[src/rtl/rr_arbiter3_atc.sv]
// Three-way round-robin arbiter (A, B, C) with access-time control: a held grant
// is pre-empted after acc_time cycles when another processor is waiting.
module rr_arbiter3_atc #(
  parameter int TW      = 4,
  parameter int ACC_DEF = 4
) (
  input  logic          clk,
  input  logic          reset_n,
  input  logic          req_a,
  input  logic          req_b,
  input  logic          req_c,
  input  logic          acc_load,
  input  logic [TW-1:0] acc_val,
  output logic          gnt_a,
  output logic          gnt_b,
  output logic          gnt_c,
  output logic          busy,
  output logic          expire,
  output logic [TW-1:0] acc_time
);

  typedef enum logic [1:0] {IDLE, GNT_A, GNT_B, GNT_C} state_t;

  localparam logic [TW-1:0] ONE     = TW'(1);
  localparam logic [TW-1:0] ACC_RST = TW'(ACC_DEF);

  state_t        state, state_nxt;
  logic [1:0]    ptr, ptr_nxt;
  logic [1:0]    cur;
  logic [TW-1:0] timer, timer_nxt;
  logic [TW-1:0] pending_acc;
  logic [TW-1:0] eff_acc;
  logic [2:0]    req, own, sel;
  logic          enter, expire_nxt;

  function automatic logic [1:0] inc3(input logic [1:0] x);
    return (x == 2'd2) ? 2'd0 : x + 2'd1;
  endfunction

  // First requester strictly after 'after' in A->B->C->A order; bit 2 = found.
  function automatic logic [2:0] pick_next(input logic [1:0] after, input logic [2:0] r);
    logic [1:0] idx;
    logic [2:0] res;
    idx = after;
    res = 3'b000;
    for (int k = 0; k < 3; k++) begin
      idx = inc3(idx);
      if (!res[2] && r[idx]) res = {1'b1, idx};
    end
    return res;
  endfunction

  function automatic state_t gnt_state(input logic [1:0] idx);
    state_t s;
    case (idx)
      2'd0:    s = GNT_A;
      2'd1:    s = GNT_B;
      default: s = GNT_C;
    endcase
    return s;
  endfunction

  assign req     = {req_c, req_b, req_a};
  assign eff_acc = (acc_time == '0) ? ONE : acc_time;

  always_comb begin
    state_nxt  = state;
    ptr_nxt    = ptr;
    timer_nxt  = timer;
    expire_nxt = 1'b0;
    enter      = 1'b0;
    sel        = 3'b000;
    case (state)
      GNT_A:   cur = 2'd0;
      GNT_B:   cur = 2'd1;
      GNT_C:   cur = 2'd2;
      default: cur = ptr;
    endcase
    own = 3'b001 << cur;

    if (state == IDLE) begin
      sel = pick_next(ptr, req);
      if (sel[2]) begin
        state_nxt = gnt_state(sel[1:0]);
        timer_nxt = '0;
        enter     = 1'b1;
      end
    end else begin
      sel = pick_next(cur, req & ~own);
      if (!req[cur]) begin
        // Release hands straight to the next waiter, no idle bubble.
        state_nxt = sel[2] ? gnt_state(sel[1:0]) : IDLE;
        ptr_nxt   = cur;
        timer_nxt = '0;
        enter     = 1'b1;
      end else if (timer == eff_acc - ONE) begin
        timer_nxt = '0;
        if (sel[2]) begin
          state_nxt  = gnt_state(sel[1:0]);
          ptr_nxt    = cur;
          expire_nxt = 1'b1;
          enter      = 1'b1;
        end
      end else begin
        timer_nxt = timer + ONE;
      end
    end
  end

  always_ff @(posedge clk or negedge reset_n) begin
    if (!reset_n) begin
      state       <= IDLE;
      ptr         <= 2'd2;
      timer       <= '0;
      expire      <= 1'b0;
      acc_time    <= ACC_RST;
      pending_acc <= ACC_RST;
    end else begin
      state  <= state_nxt;
      ptr    <= ptr_nxt;
      timer  <= timer_nxt;
      expire <= expire_nxt;
      if (acc_load) pending_acc <= acc_val;
      // A running slot keeps its limit; new value takes effect on slot/idle entry.
      if (state == IDLE || enter) acc_time <= acc_load ? acc_val : pending_acc;
    end
  end

  assign gnt_a = (state == GNT_A);
  assign gnt_b = (state == GNT_B);
  assign gnt_c = (state == GNT_C);
  assign busy  = gnt_a | gnt_b | gnt_c;

endmodule

[config.mk]
export PLATFORM = ihp-sg13g2
export DESIGN_NAME = rr_arbiter3_atc
export DESIGN_NICKNAME = d
export VERILOG_FILES = /design/src/rtl/rr_arbiter3_atc.sv
export SDC_FILE = /design/constraint.sdc
export NUM_CORES = 1
export LEC_CHECK = 0
export BUFFER_PORTS_ARGS = -buffer_cell sg13g2_buf_2
export CORE_UTILIZATION = 46
export DETAILED_ROUTE_END_ITERATION = 16
export PLACE_DENSITY = 0.79
export SLEW_MARGIN = 20
export SYNTH_ARGS = -nofsm -noshare
export SYNTH_HDL_FRONTEND = slang
export SYNTH_SLANG_ARGS = --single-unit
[constraint.sdc]
create_clock -name clk -period 2.75 [get_ports clk]
set_input_delay 0.1375 -clock clk [delete_from_list [all_inputs] [get_ports clk]]
set_output_delay 0.1375 -clock clk [all_outputs]
set_load 0.02 [all_outputs]
==> results of run 1 <==
-- state kept, by name (all words and copies together) (netlist names) --
name         cells
pending_acc      4
ptr              2
timer            4
state            2
acc_time         4
expire           1
-- through the flow --
step                cell area, um^2  power [mW]
detailed placement             2140       0.976
global placement               2140       0.959
CTS                            2200        1.07
floorplan                      1970       0.856
finish                         2200        1.07
global route                   2200        1.15
-- power groups by stage --
stage          Clock [mW]  Sequential [mW]  Combinational, mW
2_1_floorplan           0            0.518              0.338
3_3_place_gp            0            0.519              0.439
3_5_place_dp            0            0.525              0.451
4_1_cts            0.0990            0.520              0.455
5_1_grt             0.110            0.531              0.505
6_report           0.0950            0.519              0.454
-- how the worst max path moves through the flow --
stage	slack, ns	depth (start not counted)	end
2_1_floorplan	1.47	6	acc_time[0]
3_3_place_gp	1.41	6	acc_time[0]
3_5_place_dp	1.30	7	acc_time[0]
4_1_cts	1.27	7	acc_time[1]
5_1_grt	1.12	7	acc_time[0]
6_report	1.24	7	acc_time[0]
-- worst reg2reg max path: stages (launching register included) --
cell and delay (ns):
dfrbpq_1 0.24, buf_1 0.14, nor2b_1 0.09, o21ai_1 0.12, nand3b_1 0.12, a221oi_1 0.32
nor2_2 0.20, mux2_1 0.16
-- kinds of logic after synthesis --
| family | share of synthesized area [%] |
|---|---|
| compound gates | 17.1 |
| xor+xnor | 1.47 |
| buf+inv | 5.24 |
| flops | 42.2 |
| mux | 11.0 |
| simple gates | 23.0 |
-- placed cells by master (no fill, tap or decap) --
cell type	instances
inv_1	14
dfrbpq_1	17
buf_1	6
or3_1	1
nand3_1	2
or2_1	3
mux2_1	12
buf_2	23
nand3b_1	2
nand2_1	7
nor2b_1	6
xor2_1	2
nor3_1	7
a21oi_1	7
or2_2	2
nor2_2	2
and3_1	1
a221oi_1	4
nand2b_1	2
nor4_1	2
a21o_1	2
o21ai_1	15
and2_1	6
nor2_1	7
a22oi_1	5
-- routing by layer --
layer / track usage (%) / vias to the layer above / routed length, um
Metal4: 0.0990 / 0 / 225
Metal1: - / 520 / -
Metal3: 7.80 / 38 / 1430
Metal5: 0 / - / 0
Metal2: 14.9 / 442 / 1950
-- area by class of cell --
class	instances	area, um^2	share of cell area (%)
Multi-Input combinational cell	97	1040	47.2
Sequential cell	17	833	37.9
Timing Repair Buffer	24	207	9.41
Inverter	11	59.9	2.72
Clock buffer	5	45.4	2.06
Clock inverter	3	16.3	0.743
==> summary.md, run 1 <==
| Metric | Value |
|---|---|
| Outcome | complete, no violations |
| Crit-path max FO | 6 |
| Setup Buffers After CTS | 0 |
| YS warnings | 1 |
| Final setup skew | ~0.0043 ns |
| Grt ovf | 0 |
| Worst Path Buf+Inv | 1 |
| Total GRT Usage | approximately 5.5% |
| Post-CTS Resized | 0 |
| R2R cell count | 7 |
| First-pass GRT wire length | 5820 um |
| Via/cell ratio | 6.37 |
| Crit path launch type | register |
| Drt total wl | between 3000 and 4000 um |
| Most area-hungry cell type in the Yosys netlist | dfrbpq_1 |
| Fillcell total | 220 |
| Syn Inst Count | approximately 130 |
| Synth Cell Area | just under 2000 um^2 |
| Sw power | ~0.37 mW |
| Die height | around 100 um |
| Largest net degree at the start of global routing | 9 |
| Hold_ws | 0.123 ns |
| Final setup vio count | 0 |
| Clock power frac | 8.9% |
| Fin. max-slew vios | 0 |
| Num CTS Buffers | 5 |
| FF-to-FF setup slack | about 1.2 ns |
| Top-count cell post-synth | dfrbpq_1 |
| Initial DRC Count | slightly below 80 |
| RePlAce Congestion | approximately 0.45 |
| Well-Tap Cells | 0 |
| Cell-internal power | between 0.6 and 0.7 mW |
| Worst-Margin Slew | 0.352 ns |
| Die width | 101 um |
| Area growth from synthesis to layout | 11.4% |
| Clk slew on worst S/H paths | around 0.06 ns |
| CTS Hold Bufs | 0 |
| Leak pwr | ~120 nW |
| Pre-antenna DRT Iters | 4 |
| Seq cells post-synth | 17 |
| Final TNS setup | 0 ns |
| Crit path largest cell delay | about 0.32 ns |
| Post-DP HPWL | between 2000 and 3000 um |
| Worst setup margin | approximately 1.2 ns |
| Final Hold Viols | 0 |
| Share of cells above drive strength 1 | 17.2% |
| Worst skew pair latency | 0.18 ns |
| CTS max path bufs | 2 |
| CP Capture Type | register |
| Gate power share | a little over two fifths |
| Synth area leaders | dfrbpq_1 (42%), mux2_1 (11%), o21ai_1 (6.9%) |
| Antenna violations before repair | 0 |
| Seq pwr share | about half |
| Switching portion of total power | roughly a third |
| Max VDD drop | between 5 and 6 mV |
| Critical R2R Launch | state[1] |
| Register area share after synthesis | ~42% |
| RSZ-0062 raised after global routing | false |
| DP Worst Slack | about 1.3 ns |
| Nets | around 170 |
| Die area | between 10,000 and 15,000 um^2 |
| Number of global-route vias before repair | between 900 and 1k |
| # clock sinks | 17 |
| Post-route DRC | 0 |
| CP required | 2.82 ns |
| CTS tree | built |
| Netlist cell types | 24 |
| Synth Area per Inst | around 15 um^2 |
| Most instantiated cells after synthesis | dfrbpq_1 (17), o21ai_1 (15), mux2_1 (12) |
| Total number of vias | 1,000 |
| Origin of the worst setup path | state[1] |
| Delay-heaviest family, CP | compound AO/OA/AOI/OAI gates |
| Crit Path Class | register to register |
| Syn Nets | about 140 |
| CTS root buf | buf_2 |
| Site row count | 16 |
| Synth top area share | between 40 and 50% |
| Tightest Hold Check Type | input pin to asynchronous set/reset pin |
| FMAX | 0.664 GHz |
| H-tree depth | 2 |
| Period utilization | between 50% and 60% |
| ANT cells | 0 |
| R2r endpoint | acc_time[0] |
| Average wire per standard cell | between 20 and 25 um |
| CP max-delay cell | a221oi_1 |
| Core area | between 3000 and 4000 um^2 |
| IO buf count | 18 |
| Num ports | 19 |
| Critical path, cell by cell | buf_1 > nor2b_1 > o21ai_1 > nand3b_1 > a221oi_1 > nor2_2 > mux2_1 |
| Initial Utilization | slightly above 50% |
| Critical Path AT | between 1.5 and 2 ns |
| DP Cell Count | 149 |
| End-of-flow core utilization | ~56% |
| Routed Antenna Nets | 0 |
| Slew Limit Headroom | 86.0% |
| Final period demand of the worst path | around 1.5 ns |
| Dominant synthesized flop cell | dfrbpq_1 |
| Max-cap violations | 0 |
| Pins over their fanout limit | 0 |
| Cell Count, Final, Fillers Out | between 150 and 200 |
| Power Dens Cells | between 400 and 500 nW/um^2 |
Note: power is estimated with default switching activity, not from simulation.
==> inputs of run 2 (changes only) <==
Settings changed: PLACE_DENSITY 0.79 to 0.81.
Clock period 2.75 ns to 1.3 ns, I/O delays scaled along.
==> summary.md, run 2 (same netlist as run 1, synthesis figures left out) <==
| Metric | Value |
|---|---|
| Total number of vias | ~1.1k |
| Register area | 847 um^2 |
| Die width | a little over 100 um |
| Largest regs | acc_time: 4 flops, pending_acc: 4 flops, timer: 4 flops |
| Well-Tap Cells | 0 |
| First-pass GRT wire length | 6300 um |
| Site row count | 16 |
| Power Dens Cells | roughly 1000 nW/um^2 |
| Critical Path AT | roughly 1.4 ns |
| Critical R2R Launch | acc_time[0] |
| DP Worst Slack | -0.00879 ns |
| Tot Pwr | ~2.5 mW |
| RePlAce Congestion | approximately 0.46 |
| Fillcell total | slightly below 200 |
| # clock sinks | 17 |
| R2r endpoint | acc_time[0] |
| Final period demand of the worst path | approximately 1.3 ns |
| Crit Path Class | register to register |
| Antenna violations before repair | 0 |
| Routed Antenna Nets | 0 |
| Die height | 101 um |
| Post-DP HPWL | 2960 um |
| Sw power | ~0.87 mW |
| Clock power frac | 8.5% |
| Initial DRC Count | between 60 and 70 |
| Cell-internal power | around 1.6 mW |
| R2R cell count | 8 |
| Worst-Margin Slew | ~0.29 ns |
| Gate power share | between 40% and 50% |
| Commonest non-fill, non-tap cell in the layout | buf_2 |
| Outcome | finished with violations |
| FF-to-FF setup slack | -0.01 ns |
| Most frequent cells in the layout | buf_2 (27), buf_1 (19), o21ai_1 (15) |
| Max VDD drop | 6.62 mV |
| Switching portion of total power | 34.8% |
| IO buf count | 18 |
| Final setup vio count | 1 |
| RSZ-0062 raised after global routing | true |
| Core area | ~4000 um^2 |
| FMAX | roughly 0.76 GHz |
| Seq pwr share | 43.9% |
| Num CTS Buffers | 5 |
| Post-route DRC | 0 |
| CTS Hold Bufs | 0 |
| Number of global-route vias before repair | about 1.0k |
| Share of cells above drive strength 1 | 24.6% |
| Drt total wl | about 4000 um |
| Hold_ws | ~0.088 ns |
| CP Capture Type | register |
| CTS max path bufs | 2 |
| Initial Utilization | roughly 50% |
| Final TNS setup | -0.0111 ns |
| Period utilization | 101% |
| Num ports | 19 |
| Pins over their fanout limit | 0 |
| Violated checks | setup timing |
| Fin. max-slew vios | 0 |
| Total GRT Usage | between 5 and 6% |
| ANT cells | 0 |
| Max-cap violations | 0 |
| H-tree depth | 2 |
| Grt ovf | 0 |
| Leak pwr | around 110 nW |
| Crit path launch type | register |
| Nets | approximately 180 |
| Area of the multi-input gates | 1060 um^2 |
| CP required | between 1 and 1.5 ns |
| Area growth from synthesis to layout | 20.9% |
| Slew Limit Headroom | roughly nine tenths |
| Worst skew pair latency | 0.19 ns |
| Worst setup margin | -0.0111 ns |
| Clk slew on worst S/H paths | approximately 0.060 ns |
| Via/cell ratio | 6.38 |
| Final setup skew | approximately 0.0066 ns |
| CTS tree | built |
| Largest net degree at the start of global routing | 9 |
| CTS root buf | buf_2 |
| Final Hold Viols | 0 |
| Crit-path max FO | 6 |
| Tightest Hold Check Type | input pin to asynchronous set/reset pin |
| Die area | 10,100 um^2 |
| Average wire per standard cell | between 20 and 25 um |
| Pre-antenna DRT Iters | 4 |
==> run 2: changes by cell type in the layout (fill, tap and decap cells not counted), sizes merged <==
cell / delta
buf: +18
==> run 2: worst max-delay path, stage by stage, from the launching register on <==
cell	delay (ns)
dfrbpq_2	0.21
nor2_2	0.12
mux2_1	0.19
a22oi_1	0.11
a221oi_1	0.12
buf_2	0.12
nor2_2	0.06
buf_8	0.09
mux2_1	0.16
==> run 2: what timing repair did <==
action | 4_1_cts | 5_1_grt
setup buffers | 2 | 6
gates cloned | 0 | 0
pin swaps | 2 | 7
resized for setup | 0 | 14
setup endpoints to repair | 7 | 12
==> run 2: power groups by stage <==
stage | Clock (mW) | Combinational (mW) | Sequential (mW)
finish | 0.212 | 1.19 | 1.10
detailed placement | 0 | 1.06 | 1.08
global placement | 0 | 1.03 | 1.07
CTS | 0.213 | 1.11 | 1.07
floorplan | 0 | 0.716 | 1.09
global route | 0.233 | 1.30 | 1.11
==> run 2: worst max-delay path by stage <==
stage / startpoint / to / slack [ns]
global route: acc_time[0] / acc_time[0] / -0.07
global placement: acc_time[2] / state[0] / 0.03
floorplan: acc_time[1] / acc_time[0] / 0.02
detailed placement: acc_time[0] / acc_time[0] / -0.009
finish: acc_time[0] / acc_time[0] / -0.01
CTS: acc_time[2] / acc_time[0] / 0.01
==> run 2: final cells by class <==
type / instances / share of cell area (%)
Multi-Input combinational cell: 97 / 44.3
Inverter: 11 / 2.51
Clock inverter: 3 / 0.684
Timing Repair Buffer: 42 / 15.1
Sequential cell: 17 / 35.5
Clock buffer: 5 / 1.90
==> run 2: layer usage <==
metal | global-route usage [%] | wire length (um)
Metal2 | 15.4 | 2210
Metal4 | 0.693 | 226
Metal3 | 7.88 | 1590
Metal5 | 0 | 0
==> run 2: through the flow <==
stage                     utilization (%)  instance area (um^2)  cells
after global routing                 60.9                  2390    175
after detailed placement             56.4                  2210    159
after global placement               56.4                  2210    159
final                                60.9                  2390    175
after floorplan                         -                  1970    128
after CTS                            58.8                  2300    169
